--- src/rtl/regfile_sb.sv ---
// regfile_sb: 2**ADDR_W x DATA_W register file with two combinational read ports, one
// write port fed by the writeback stage, and a per-register pending-write scoreboard.
//
// Ports:
//   clk        system clock, all state updates on the rising edge
//   rst        synchronous active-high reset (clears registers, counters, sb_err)
//   we_w       writeback write enable
//   dest_w     writeback destination register
//   wdata_w    writeback data
//   ra_a/ra_b  read addresses for ports A/B
//   use_a/b    operand A/B is actually needed (qualifies the hazard check)
//   iss_valid  decode is issuing an instruction this cycle
//   iss_we     the issued instruction writes a register
//   iss_dest   destination of the issued instruction
//   rd_a/rd_b  read data, with write-through bypass from the writeback port
//   stall      operand hazard; the issue is not accepted
//   sb_err     sticky scoreboard over/underflow error
//
// Optional feature: define REGFILE_R0_ZERO_EN to hardwire register 0 to zero
// (writes dropped, reads return 0, r0 never tracked by the scoreboard).

module regfile_sb #(
    parameter int unsigned DATA_W = 16,
    parameter int unsigned ADDR_W = 4,
    parameter int unsigned CNT_W  = 2
) (
    input  logic              clk,
    input  logic              rst,
    input  logic              we_w,
    input  logic [ADDR_W-1:0] dest_w,
    input  logic [DATA_W-1:0] wdata_w,
    input  logic [ADDR_W-1:0] ra_a,
    input  logic [ADDR_W-1:0] ra_b,
    input  logic              use_a,
    input  logic              use_b,
    input  logic              iss_valid,
    input  logic              iss_we,
    input  logic [ADDR_W-1:0] iss_dest,
    output logic [DATA_W-1:0] rd_a,
    output logic [DATA_W-1:0] rd_b,
    output logic              stall,
    output logic              sb_err
);

    localparam int NREG = 1 << ADDR_W;
    localparam logic [CNT_W-1:0] CNT_MAX = '1;
    localparam logic [CNT_W-1:0] CNT_ONE = CNT_W'(1);

    logic [DATA_W-1:0] regs_q [NREG];
    logic [DATA_W-1:0] regs_d [NREG];
    logic [CNT_W-1:0]  cnt_q  [NREG];
    logic [CNT_W-1:0]  cnt_d  [NREG];
    logic              sb_err_q, sb_err_d;

    logic [NREG-1:0]   busy;
    logic [NREG-1:0]   inc;
    logic [NREG-1:0]   dec;
    logic              accept;

    // Read ports with write-through bypass so a same-cycle writeback is visible.
    always_comb begin
        rd_a = regs_q[ra_a];
        rd_b = regs_q[ra_b];
        if (we_w && (dest_w == ra_a)) rd_a = wdata_w;
        if (we_w && (dest_w == ra_b)) rd_b = wdata_w;
`ifdef REGFILE_R0_ZERO_EN
        if (ra_a == '0) rd_a = '0;
        if (ra_b == '0) rd_b = '0;
`endif
    end

    // A register with its last pending write arriving this cycle is not busy:
    // the bypass already supplies the value.
    always_comb begin
        busy = '0;
        for (int i = 0; i < NREG; i++) begin
            busy[i] = (cnt_q[i] != '0) &&
                      !((cnt_q[i] == CNT_ONE) && we_w && (dest_w == ADDR_W'(i)));
        end
    end

    assign stall  = (use_a && busy[ra_a]) || (use_b && busy[ra_b]);
    assign accept = iss_valid && iss_we && !stall;
    assign sb_err = sb_err_q;

    always_comb begin
        inc = '0;
        dec = '0;
        for (int i = 0; i < NREG; i++) begin
            inc[i] = accept && (iss_dest == ADDR_W'(i));
            dec[i] = we_w && (dest_w == ADDR_W'(i));
        end
`ifdef REGFILE_R0_ZERO_EN
        inc[0] = 1'b0;
        dec[0] = 1'b0;
`endif
    end

    // Counters saturate at both ends; any clipped update flags sb_err.
    always_comb begin
        sb_err_d = sb_err_q;
        for (int i = 0; i < NREG; i++) begin
            regs_d[i] = regs_q[i];
            cnt_d[i]  = cnt_q[i];
            if (inc[i] && !dec[i]) begin
                if (cnt_q[i] == CNT_MAX) sb_err_d = 1'b1;
                else                     cnt_d[i] = cnt_q[i] + CNT_ONE;
            end else if (dec[i] && !inc[i]) begin
                if (cnt_q[i] == '0) sb_err_d = 1'b1;
                else                cnt_d[i] = cnt_q[i] - CNT_ONE;
            end
        end
`ifdef REGFILE_R0_ZERO_EN
        if (we_w && (dest_w != '0)) regs_d[dest_w] = wdata_w;
`else
        if (we_w) regs_d[dest_w] = wdata_w;
`endif
    end

    always_ff @(posedge clk) begin
        if (rst) begin
            for (int i = 0; i < NREG; i++) begin
                regs_q[i] <= '0;
                cnt_q[i]  <= '0;
            end
            sb_err_q <= 1'b0;
        end else begin
            for (int i = 0; i < NREG; i++) begin
                regs_q[i] <= regs_d[i];
                cnt_q[i]  <= cnt_d[i];
            end
            sb_err_q <= sb_err_d;
        end
    end

endmodule

--- config.mk ---
export PLATFORM = ihp-sg13g2
export DESIGN_NAME = regfile_sb
export DESIGN_NICKNAME = d
export VERILOG_FILES = /design/src/rtl/regfile_sb.sv
export SDC_FILE = /design/constraint.sdc
export NUM_CORES = 1
export LEC_CHECK = 0
export BUFFER_PORTS_ARGS = -buffer_cell sg13g2_buf_1
export CORE_UTILIZATION = 50
export DETAILED_ROUTE_END_ITERATION = 10
export PLACE_DENSITY = 0.67
export SETUP_SLACK_MARGIN = 0.15
export SLEW_MARGIN = 5
export SYNTH_ARGS = -nofsm -noshare
export SYNTH_HDL_FRONTEND = slang
export SYNTH_SLANG_ARGS = --single-unit
--- constraint.sdc ---
create_clock -name clk -period 5.51 [get_ports clk]
set_input_delay 0.551 -clock clk [delete_from_list [all_inputs] [get_ports clk]]
set_output_delay 0.551 -clock clk [all_outputs]
set_load 0.05 [all_outputs]
==> After elaboration in Yosys (flattened, before gate mapping) <==
Memory sizes are Yosys's and may differ from the RTL's.
Index checks and enable logic that the tools add are counted.
{ "word_totals": {"register_bits": 1, "ram_bits": 288, "in_bits": 39, "out_inout_bits": 34, "word_cells": 512, "n_memories": 2} }
{ "mem_list": {"columns": ["memory", "depth", "word_bits", "rd", "rd_ports_with_merged_regs", "write_ports", "line_no", "rtl"], "rows": [
  ["regs_q", 16, 16, 18, 0, 16, "49", "logic [DATA_W-1:0] regs_q [NREG];"],
  ["cnt_q", 16, 2, 16, 0, 16, "51", "logic [CNT_W-1:0] cnt_q [NREG];"]
]} }
{ "classes": {"n_addsub": 32, "n_lt_le_gt_ge": 4, "eq_ne": 64, "mux": 173, "bitwise": 33, "n_reduce_logical": 203} }
{ "op_table": {"columns": ["cell", "count"], "rows": [
  ["two-way mux 16 bit", 19],
  ["bitwise mux 256 bit", 1],
  ["two-way mux 256 bit", 1],
  ["two-way mux 2 bit", 80],
  ["logical AND 1 bit", 119],
  ["two-way mux 1 bit", 69],
  ["demux 16 bit (select 4 bit)", 1],
  ["equality test 4 bit (second input constant)", 16],
  ["logical NOT 1 bit", 49],
  ["adder 2 x 1 -> 2 bit (second input constant)", 16],
  ["equality test 2 x 1 -> 1 bit (second input constant)", 16],
  ["equality test 2 bit (second input constant)", 16],
  ["equality test 4 x 3 -> 1 bit (second input constant)", 8],
  ["logical NOT 2 bit", 16],
  ["OR 1 bit", 32],
  ["nonzero test 2 bit", 16],
  ["subtractor 2 x 1 -> 2 bit (second input constant)", 16],
  ["equality test 4 x 2 -> 1 bit (second input constant)", 4],
  ["less-than comparator 4 x 5 -> 1 bit (second input constant)", 2],
  ["binary-select mux 1 bit (select 4 bit)", 2],
  ["equality test 4 x 1 -> 1 bit (second input constant)", 2],
  ["equality test 4 bit", 2],
  ["logical NOT 4 bit", 2],
  [">= comparator 5 bit (second input constant)", 1],
  ["3 further kinds", 3]
]} }

==> Depth between registers and ports, before layout <==
Gate-level depths: netlist of the first run.
{ "depth": {"ltp_word": 61, "ltp_mapped": 17, "depth_no_buf": 11} }

==> Worst setup path after synthesis of the first run <==
Ideal clock, no wire load.
{ "synth_path": {"kind": "input to output", "from": "input port ra_a[2]", "to": "output port rd_a[0]", "arrival_ns": 2.135, "t_required_ns": 4.959, "path_slack_ns": 2.824, "cell_stages": 7, "path_buffers": 4, "cell_sequence": "buf_2 > buf_1 > buf_1 > buf_1 > mux4_1 > mux4_1 > mux2_1"} }
{ "synth_between": {"elab_chain_len": 3, "word_cells_on_any_way": 4, "classes_between": "eq/ne (1); mux (1); reduce/logical (1); memory (1)"} }
{ "synth_rtl": {"columns": ["element", "line_no", "rtl"], "rows": [
  ["start: declaration", "32", "input logic [ADDR_W-1:0] ra_a,"],
  ["parallel branches: the longest is 2 deep, another holds memory read (16 x 16 bit)", null, null],
  ["two-way mux 16 bit *", "64", "if (we_w && (dest_w == ra_a)) rd_a = wdata_w;"],
  ["end: declaration", "39", "output logic [DATA_W-1:0] rd_a,"]
]} }
Mark *: on every way between the ends.

==> Final worst setup path of the first run <==
{ "layout_path": {"from": "input port ra_b[0]", "to": "output port rd_b[13]"} }
{ "layout_between": {"elab_chain_len": 3, "word_cells_on_any_way": 4, "classes_between": "eq/ne (1); mux (1); reduce/logical (1); memory (1)"} }
{ "layout_rtl": {"columns": ["element", "line_no", "rtl"], "rows": [
  ["start: declaration", "33", "input logic [ADDR_W-1:0] ra_b,"],
  ["parallel branches: the longest is 2 deep, another holds memory read (16 x 16 bit)", null, null],
  ["two-way mux 16 bit *", "65", "if (we_w && (dest_w == ra_b)) rd_b = wdata_w;"],
  ["end: declaration", "40", "output logic [DATA_W-1:0] rd_b,"]
]} }
Marked as above.

==> summary.md, run 1 <==
| Metric | Value |
|---|---|
| Status | `finished clean` |
| Setup slack after layout | `~1.7 ns` |
| CTS buffer count | `between 40 and 50` |
| Synth Cell Area | `approximately 34000 um2` |
| Fin. max-slew vios | `0` |
| Global Route Usage Sum | `about an eighth` |
| CTS tree | `built` |
| First-pass GRT wire length | `between 100000 and 150000 um` |
| Final global-route overflow total | `0` |
| Cell variety after synth | `40` |
| Final count of hold timing violations | `0` |
| First DRT Iteration DRCs | `slightly above 1000` |
| # setup viols final | `0` |
| CP Max Fanout | `8` |
| Dominant cell type by area after synthesis | `dfrbpq_1` |
| Top cells by area, synth | `dfrbpq_1 (42%), mux4_1 (18%), nand2_1 (12%)` |
| Multiplexer share of the synthesized area | `roughly a fifth` |
| #FFs+latches synth | `between 200 and 300` |
| Detailed Routing Iterations Pass 1 | `5` |
| WL/cell | `between 30 and 40 um` |
| Post-route clock period utilization | `about 69%` |
| Main synth FF type | `dfrbpq_1` |
| TNS Setup | `0 ns` |
| Largest family of logic cells by synthesized area | `simple AND/OR/NAND/NOR gates` |
| Share of post-route cells with drive strength above 1 | `2.752%` |
| Top cell type's share of synthesized area | `a little over two fifths` |
| Remaining antenna violation count | `0` |
| Static leakage | `around 2000 nW` |
| Hold Path Class | `flop to flop` |
| Final hold slack | `slightly above 0.3 ns` |
| Simple-gate share of the synthesized area | `roughly a fifth` |
| Sequential element share of the synthesized area | `between 40% and 50%` |
| Setup Crit Path Kind | `input pin to output pin` |
| Period minus WS final | `about 3.8 ns` |
| Clock buffer depth | `3` |
| Peak Freq | `~260 MHz` |
| Clock Sink Count | `289` |
| Syn avg cell area | `between 15 and 20 um2` |
| Critical Path Start Type | `input pin` |
| Routability cong. | `~0.52` |
| Cell Area, Placed | `around 36000 um2` |
| RSZ-0062 raised after global routing | `no` |
| Reg-to-reg slack, setup | `roughly 3.2 ns` |
| PostCTS Resize Cnt | `0` |
| Site row count | `a little under 70` |
| CP required | `about 5.0 ns` |
| Clk Latency, worst-skew pair | `roughly 0.31 ns` |
| Area Overhead vs Synth | `12.23%` |
| Xor and xnor area share after synthesis | `less than 1%` |
| Die Span Y | `about 300 um` |
| Tap cell count | `0` |
| Slew margin rel. | `between 50% and 60%` |
| Syn Inst Count | `1979` |
| HPWL after detailed placement | `about 65000 um` |
| Largest net degree at the start of global routing | `9` |
| Initial Util | `50.57%` |
| Number of remaining DRC errors | `0` |
| Clock skew | `roughly 0.007 ns` |
| Worst setup EP type | `output pin` |
| Max-Cap Viols | `0` |
| Number of global-route vias before repair | `approximately 16000` |
| Postcts setup bufs | `0` |
| # IOs | `73` |
| Initial antenna violation count | `0` |
| Core area | `66620 um2` |
| Max-fanout violation count | `0` |
| Fill cell count | `roughly 3600` |
| Post-Place Cells | `~2300` |
| IO Port Bufs | `72` |
| Pre-CTS WS | `between 1.5 and 2 ns` |
| Vias | `between 15000 and 20000` |
| Post-route design area | `around 38000 um2` |
| DIE WIDTH | `just under 300 um` |
| Worst Tran Pin Value | `between 1 and 1.5 ns` |
| Max VDD drop | `0.003746 V` |
| CTS Root Cell | `buf_8` |
| Post-Route WL | `~85000 um` |
| Compound-cell area share of the yosys netlist | `10.50%` |
| WP data arrival | `approximately 3.3 ns` |
| H-tree Lvls | `3` |
| Non-filler instance count after layout | `between 2000 and 2500` |
| # diodes | `0` |
| PD cells | `about 140 nW/um2` |
| Vias per std cell | `just under 7` |
| Die Area | `86770 um2` |
| Post-CTS Hold Fix Bufs | `0` |
| Clock slew at reported path FFs | `around 0.03 ns` |
| Fin nets | `around 2400` |
| Syn. warnings | `1` |
[placed cells by master, fill, tap and decap left out, types with 20 or more instances in the layout]
cell      netlist  routed
nand4_1        29      29
buf_16          4      41
buf_1         221     301
mux4_1        160     160
mux2_1         35      35
nor2_1         59      59
nand2_1       562     562
or2_1          20      20
o21ai_1        63      63
tiehi           1     289
nor3_1         26      26
and2_1         24      24
nand2b_1       23      23
dfrbpq_1      289     289
a21oi_1       287     287
[metal layers]
| metal | track usage, % | wire length, um | part of all wire [%] |
|---|---|---|---|
| Metal5 | 0 | 109 | 0.13 |
| Metal2 | 30.15 | 40800 | 48 |
| Metal4 | 1.271 | 6064 | 7.2 |
| Metal3 | 20.02 | 37680 | 45 |
[cells by family (layout without fill, tap and decap cells)]
logic type                Yosys count  count (layout)
DFF                               289             289
AOI/OAI and AO/OA                 378             378
other                               1             289
and+or+nand+nor                   834             834
buffers and inverters             270             365
muxes                             195             195
xor gates and xnor gates           12              12
[where the power goes]
part           total, W  switching, W  internal [W]
registers       0.00289     0.0000142       0.00287
logic          0.000407      0.000222      0.000184
clock network   0.00186      0.000661       0.00120
total           0.00516      0.000898       0.00426
[area by class of cell]
class / count / area, um2 / share of cell area [%]
Clock buffer: 50 / 2072 / 5.480
Clock inverter: 1 / 5.443 / 0.01440
Inverter: 13 / 83.46 / 0.2208
Multi-Input combinational cell: 1419 / 17210 / 45.51
Sequential cell: 289 / 14160 / 37.45
Tie cell: 289 / 2097 / 5.548
Timing Repair Buffer: 301 / 2185 / 5.778
[cells in the mapped netlist (all sizes together) (9+ instances only)]
library cell and number:
nor4 23, a221oi 11, nor2b 15, nor3 31, a21oi 288, inv 13
mux4 160, nand4 29, and2 24, or2 20, dfrbpq 289, o21ai 63
nor2 60, nand3 12, buf 257, nand2b 24, nand3b 9, nand2 563
mux2 35
[final timing paths]
kind / start / endpoint / cells past startpoint
max: ra_b[0] / rd_b[13] / 11
min: regs_q[6][7]$_SDFFE_PP0P_ / regs_q[6][7]$_SDFFE_PP0P_ / 2
max reg2reg: cnt_q[1][11]$_SDFFE_PP0P_ / sb_err$_SDFF_PP0_ / 12
min reg2reg: regs_q[6][7]$_SDFFE_PP0P_ / regs_q[6][7]$_SDFFE_PP0P_ / 2
[sequential cells by signal, summed over array words and instances, names as in the netlist]
register and count:
sb_err 1, cnt_q 32, regs_q 256
[worst max-delay path, stage by stage]
cell and delay, ns:
buf_1 0.20, buf_1 0.20, buf_1 0.25, buf_1 0.27
buf_1 0.29, buf_1 0.26, buf_1 0.36, mux4_1 0.32
mux4_1 0.21, mux2_1 0.14, buf_1 0.19
[stage by stage]
stage | power (W) | util (%)
2_1_floorplan | 0.003232 | -
3_3_place_gp | 0.003304 | 53.63
3_5_place_dp | 0.003310 | 53.63
4_1_cts | 0.005144 | 56.75
5_1_grt | 0.005255 | 56.75
6_report | 0.005156 | 56.75
No activity file was read; power rests on OpenSTA's default activity.
==> run 2, diff against run 1 <==
==> constraint.sdc (replaced) <==
create_clock -name clk -period 3.9 [get_ports clk]
set_input_delay 0.39 -clock clk [delete_from_list [all_inputs] [get_ports clk]]
set_output_delay 0.39 -clock clk [all_outputs]
set_load 0.05 [all_outputs]
==> summary.md, run 2 (synthesis results as in run 1) <==
| Metric | Value |
|---|---|
| Status | `finished clean (unchanged)` |
| CTS buffer count | `46 (unchanged)` |
| Post-Route WL | `86130 um (was 84650 um)` |
| Tap cell count | `0 (unchanged)` |
| Max-Cap Viols | `0 (unchanged)` |
| Largest register FFs | `256 (unchanged)` |
| Vias per std cell | `6.890 (was 6.763)` |
| Cell Area, Placed | `35790 um2 (was 35730 um2)` |
| Postcts setup bufs | `0 (unchanged)` |
| Register Area | `14160 um2 (unchanged)` |
| Post-route clock period utilization | `between 80% and 90%` |
| Initial Util | `50.57% (unchanged)` |
| Critical Path Start Type | `input pin (unchanged)` |
| CTS Root Cell | `buf_8 (unchanged)` |
| Post-Place Cells | `2319 (was 2311)` |
| TNS Setup | `0 ns (unchanged)` |
| Clock slew at reported path FFs | `0.02 ns (was 0.03 ns)` |
| RSZ-0062 raised after global routing | `no (unchanged)` |
| Metal4 wire len | `5568 um (was 6064 um)` |
| CP peak stage delay | `0.86 ns (was 0.36 ns)` |
| CP Max Fanout | `8 (unchanged)` |
| Die Span Y | `294.6 um (unchanged)` |
| Detailed Routing Iterations Pass 1 | `4 (was 5)` |
| Wire length on Metal2 | `42280 um (was 40800 um)` |
| Final count of hold timing violations | `0 (unchanged)` |
| WL/cell | `36.34 um (was 35.84 um)` |
| Post-CTS Hold Fix Bufs | `0 (unchanged)` |
| CP Cell Sequence | `buf_1 > buf_1 > xnor2_1 > nand2_1 > nor4_1 > buf_2 > mux2_1 > buf_1 (was buf_1 > buf_1 > buf_1 > buf_1 > buf_1 > buf_1 > buf_1 > mux4_1 > mux4_1 > mux2_1 > buf_1)` |
| Site row count | `68 (unchanged)` |
| Most flops, register | `regs_q (unchanged)` |
| Clk Latency, worst-skew pair | `0.33 ns (was 0.31 ns)` |
| Fin. max-slew vios | `0 (unchanged)` |
| Peak Freq | `319.7 MHz` |
| First DRT Iteration DRCs | `1170 (was 1033)` |
| Worst setup EP type | `output pin (unchanged)` |
| Final global-route overflow total | `0 (unchanged)` |
| IO Port Bufs | `72 (unchanged)` |
| Core area | `66620 um2 (unchanged)` |
| Routability cong. | `0.5106 (was 0.5202)` |
| Crit path top cell by count | `buf_1 (unchanged)` |
| Commonest non-fill, non-tap cell in the layout | `nand2_1 (unchanged)` |
| First-pass GRT wire length | `125600 um (was 123600 um)` |
| Non-filler instance count after layout | `2370 (was 2362)` |
| CP required | `3.51 ns (was 4.96 ns)` |
| Static leakage | `1977 nW (was 1966 nW)` |
| Setup slack after layout | `0.7725 ns (was 1.705 ns)` |
| PostCTS Resize Cnt | `0 (unchanged)` |
| Slew margin rel. | `55.04% (was 56.11%)` |
| Share of post-route cells with drive strength above 1 | `2.869% (was 2.752%)` |
| PD cells | `192.5 nW/um2 (was 136.4 nW/um2)` |
| Hold Path Class | `input pin to flop (was flop to flop)` |
| Pre-CTS WS | `0.6851 ns (was 1.762 ns)` |
| Global Route Usage Sum | `12.83% (was 12.59%)` |
| Clock Sink Count | `289 (unchanged)` |
| Initial antenna violation count | `0 (unchanged)` |
| Remaining antenna violation count | `0 (unchanged)` |
| Number of remaining DRC errors | `0 (unchanged)` |
| Slowest-stage cell, CP | `nor4_1 (was buf_1)` |
| Max VDD drop | `0.006453 V (was 0.003746 V)` |
| DR WL Metal3 | `38150 um (was 37680 um)` |
| H-tree Lvls | `3 (unchanged)` |
| Clock buffer depth | `3 (unchanged)` |
| Area Overhead vs Synth | `12.41% (was 12.23%)` |
| Fill cell count | `3515 (was 3574)` |
| Vias | `16330 (was 15970)` |
| # IOs | `73 (unchanged)` |
| Largest net degree at the start of global routing | `9 (unchanged)` |
| # diodes | `0 (unchanged)` |
| Setup Crit Path Kind | `input pin to output pin (unchanged)` |
| CTS tree | `built (unchanged)` |
| Footprint of the multi-input gates | `17210 um2 (unchanged)` |
| Period minus WS final | `approximately 3.1 ns` |
| WP data arrival | `2.74 ns (was 3.25 ns)` |
| Die Area | `86770 um2 (unchanged)` |
| Clock skew | `0.01412 ns (was 0.007213 ns)` |
| Most frequent cells in the layout | `nand2_1 (562), buf_1 (306), dfrbpq_1 (289), tiehi (289), a21oi_1 (287) (was nand2_1 (562), buf_1 (301), dfrbpq_1 (289), tiehi (289), a21oi_1 (287))` |
| Post-route design area | `37870 um2 (was 37810 um2)` |
| HPWL after detailed placement | `65700 um (was 64980 um)` |
| Worst Tran Pin Value | `1.127 ns (was 1.100 ns)` |
| # setup viols final | `0 (unchanged)` |
| Number of global-route vias before repair | `15580 (was 15500)` |
| DIE WIDTH | `294.6 um (unchanged)` |
| Max-fanout violation count | `0 (unchanged)` |
| Fin nets | `2406 (was 2398)` |
## run 2: cell count changes in the layout (fill, tap and decap cells not counted), sizes merged
cell / before / now
buf: 351 / 359
## run 2: power by group
part | total, W | switching (W) | internal, W
combinational | 0.000579 | 0.000317 | 0.000261
sequential | 0.00408 | 0.0000199 | 0.00406
clock | 0.00263 | 0.000938 | 0.00169
total | 0.00729 | 0.00128 | 0.00601
## run 2: worst max-delay path: cells and delay by family
kind / cells / cell delay, ns
muxes: 1 / 0.23
and+or+nand+nor: 2 / 0.93
xor gates and xnor gates: 1 / 0.13
buffers and inverters: 4 / 1.05
## run 2: metal layers
layer	up-vias	part of all wire [%]	GRT usage, %
Metal5	-	0.15	0
Metal4	12	6.5	0.5615
Metal3	763	44	20.31
Metal2	7790	49	31.55
Metal1	7765	-	-
## run 2: area by class of cell
cell class | count | area share (%)
clock buffer | 50 | 5.471
inverter | 13 | 0.2204
multi-input combinational | 1419 | 45.44
tie | 289 | 5.538
clock inverter | 1 | 0.01437
sequential | 289 | 37.38
timing repair buffer | 309 | 5.936
## run 2: stage by stage
step                hold WS [ns]  utilization [%]  total power [W]
finish                    0.2998            56.84         0.007290
global route              0.2702            56.84         0.007426
CTS                       0.2613            56.84         0.007271
detailed placement        0.3028            53.73         0.004680
global placement          0.2955            53.73         0.004675
floorplan                 0.2870                -         0.004566
## run 2: worst paths after layout
kind / depth (start not counted) / slack [ns] / end / from
max: 8 / 0.77 / rd_b[14] / ra_b[0]
min: 3 / 0.30 / regs_q[7][5]$_SDFFE_PP0P_ / wdata_w[5]
max reg2reg: 13 / 1.70 / cnt_q[1][4]$_SDFFE_PP0P_ / cnt_q[0][4]$_SDFFE_PP0P_
min reg2reg: 2 / 0.31 / regs_q[3][5]$_SDFFE_PP0P_ / regs_q[3][5]$_SDFFE_PP0P_
==> run 3, diff against run 2 <==
==> constraint.sdc (replaced) <==
create_clock -name clk -period 2.9 [get_ports clk]
set_input_delay 0.29 -clock clk [delete_from_list [all_inputs] [get_ports clk]]
set_output_delay 0.29 -clock clk [all_outputs]
set_load 0.05 [all_outputs]
==> summary.md, run 3 (synthesis results as in run 1) <==
| Metric | Value |
|---|---|
| Status | `finished clean (unchanged)` |
| Max-Cap Viols | `0 (unchanged)` |
| Final core occ | `57.55% (was 56.84%)` |
| Static leakage | `1945 nW (was 1977 nW)` |
| Metal4 wire len | `5687 um (was 5568 um)` |
| Footprint of the multi-input gates | `17220 um2 (was 17210 um2)` |
| CP required | `2.61 ns (was 3.51 ns)` |
| # IOs | `73 (unchanged)` |
| First-pass GRT wire length | `125800 um (was 125600 um)` |
| Largest net degree at the start of global routing | `9 (unchanged)` |
| Global Route Usage Sum | `12.75% (was 12.83%)` |
| Register Area | `14160 um2 (unchanged)` |
| Slew margin rel. | `69.13% (was 55.04%)` |
| Remaining antenna violation count | `0 (unchanged)` |
| Max VDD drop | `0.01078 V (was 0.006453 V)` |
| Final count of hold timing violations | `0 (unchanged)` |
| Most frequent cells in the layout | `nand2_1 (562), buf_1 (298), dfrbpq_1 (289), tiehi (289), a21oi_1 (287) (was nand2_1 (562), buf_1 (306), dfrbpq_1 (289), tiehi (289), a21oi_1 (287))` |
| Hold Path Class | `input pin to flop (unchanged)` |
| Final global-route overflow total | `0 (unchanged)` |
| TNS Setup | `0 ns (unchanged)` |
| Clock buffer depth | `3 (unchanged)` |
| Fin. max-slew vios | `0 (unchanged)` |
| Clk Latency, worst-skew pair | `0.32 ns (was 0.33 ns)` |
| Post-Route WL | `85440 um (was 86130 um)` |
| Max-fanout violation count | `0 (unchanged)` |
| PostCTS Resize Cnt | `1 (was 0)` |
| Fill cell count | `3562 (was 3515)` |
| Number of remaining DRC errors | `0 (unchanged)` |
| DIE WIDTH | `294.6 um (unchanged)` |
| DR WL Metal3 | `37720 um (was 38150 um)` |
| Critical Path Start Type | `input pin (unchanged)` |
| Wire length on Metal2 | `41930 um (was 42280 um)` |
| Cell Area, Placed | `36250 um2 (was 35790 um2)` |
| Tap cell count | `0 (unchanged)` |
| CTS buffer count | `46 (unchanged)` |
| HPWL after detailed placement | `65490 um (was 65700 um)` |
| WL/cell | `35.72 um (was 36.34 um)` |
| RSZ-0062 raised after global routing | `no (unchanged)` |
| Worst Tran Pin Value | `0.7741 ns (was 1.127 ns)` |
| Post-Place Cells | `2341 (was 2319)` |
| Share of post-route cells with drive strength above 1 | `4.139% (was 2.869%)` |
| Site row count | `68 (unchanged)` |
| First DRT Iteration DRCs | `1222 (was 1170)` |
| Commonest non-fill, non-tap cell in the layout | `nand2_1 (unchanged)` |
| Final hold slack | `0.1941 ns (was 0.2998 ns)` |
| Worst setup EP type | `output pin (unchanged)` |
| Period minus WS final | `2.543 ns` |
| Area Overhead vs Synth | `13.80% (was 12.41%)` |
| Initial antenna violation count | `0 (unchanged)` |
| Fin nets | `2428 (was 2406)` |
| Largest register FFs | `256 (unchanged)` |
| Die Span Y | `294.6 um (unchanged)` |
| Clock slew at reported path FFs | `0.02 ns (about the same)` |
| CP Max Fanout | `8 (unchanged)` |
| Post-route clock period utilization | `87.70%` |
| CP Cell Sequence | `buf_1 > buf_1 > buf_1 > buf_1 > mux4_1 > mux4_1 > mux2_1 > buf_1 (was buf_1 > buf_1 > xnor2_1 > nand2_1 > nor4_1 > buf_2 > mux2_1 > buf_1)` |
| Die Area | `86770 um2 (unchanged)` |
| Clock Sink Count | `289 (unchanged)` |
| H-tree Lvls | `3 (unchanged)` |
| Clock skew | `0.006204 ns (was 0.01412 ns)` |
| Non-filler instance count after layout | `2392 (was 2370)` |
| Initial Util | `50.57% (unchanged)` |
| CP peak stage delay | `0.35 ns (was 0.86 ns)` |
| Vias | `16320 (was 16330)` |
| Vias per std cell | `6.823 (was 6.890)` |
| # diodes | `0 (unchanged)` |
| Setup Crit Path Kind | `input pin to output pin (unchanged)` |
| Routability cong. | `0.5242 (was 0.5106)` |
| Slowest-stage cell, CP | `buf_1 (was nor4_1)` |
| Post-CTS Hold Fix Bufs | `0 (unchanged)` |
| CTS Root Cell | `buf_8 (unchanged)` |
| # setup viols final | `0 (unchanged)` |
| WP data arrival | `2.25 ns (was 2.74 ns)` |
| IO Port Bufs | `72 (unchanged)` |
| Peak Freq | `393.2 MHz` |
| Core area | `66620 um2 (unchanged)` |
| Crit path top cell by count | `buf_1 (unchanged)` |
| PD cells | `256.2 nW/um2 (was 192.5 nW/um2)` |
| Most flops, register | `regs_q (unchanged)` |
| CTS tree | `built (unchanged)` |
| Top Metal Used | `Metal5 (unchanged)` |
| Post-route design area | `38340 um2 (was 37870 um2)` |
| Number of global-route vias before repair | `15800 (was 15580)` |
| Postcts setup bufs | `0 (unchanged)` |
| Detailed Routing Iterations Pass 1 | `5 (was 4)` |
[run 3: worst paths after layout]
kind	start	endpoint	slack, ns	depth (start not counted)
hold reg to reg	regs_q[0][10]$_SDFFE_PP0P_	regs_q[0][10]$_SDFFE_PP0P_	0.31	2
hold / removal	wdata_w[9]	regs_q[15][9]$_SDFFE_PP0P_	0.19	3
setup reg to reg	cnt_q[1][7]$_SDFFE_PP0P_	cnt_q[0][10]$_SDFFE_PP0P_	0.67	11
setup / recovery	ra_a[2]	rd_a[6]	0.36	8
[run 3: routing by layer]
| layer | global-route usage, % | vias up |
|---|---|---|
| Metal1 | - | 7835 |
| Metal4 | 0.5960 | 12 |
| Metal5 | 0 | - |
| Metal2 | 31.58 | 7702 |
| Metal3 | 19.97 | 771 |
[run 3: layout make-up]
class | count | area share [%]
Multi-Input combinational cell | 1419 | 44.91
Timing Repair Buffer | 331 | 7.056
Sequential cell | 289 | 36.93
Clock inverter | 1 | 0.01420
Clock buffer | 50 | 5.404
Inverter | 13 | 0.2177
Tie cell | 289 | 5.471
[run 3: stage by stage]
stage / setup WS (ns) / power [W]
6_report: 0.3566 / 0.009821
5_1_grt: 0.2776 / 0.01002
4_1_cts: 0.3810 / 0.009800
3_5_place_dp: 0.1530 / 0.006308
3_3_place_gp: 0.1741 / 0.006299
2_1_floorplan: 0.7363 / 0.006140
[run 3: power by group]
part           internal [W]  switching [W]
clock network       0.00227        0.00126
registers           0.00546      0.0000253
logic              0.000366       0.000430
[run 3: critical path: cells and delay by family]
kind | cells | cell delay, ns
buffers and inverters | 5 | 1.31
multiplexers | 3 | 0.65
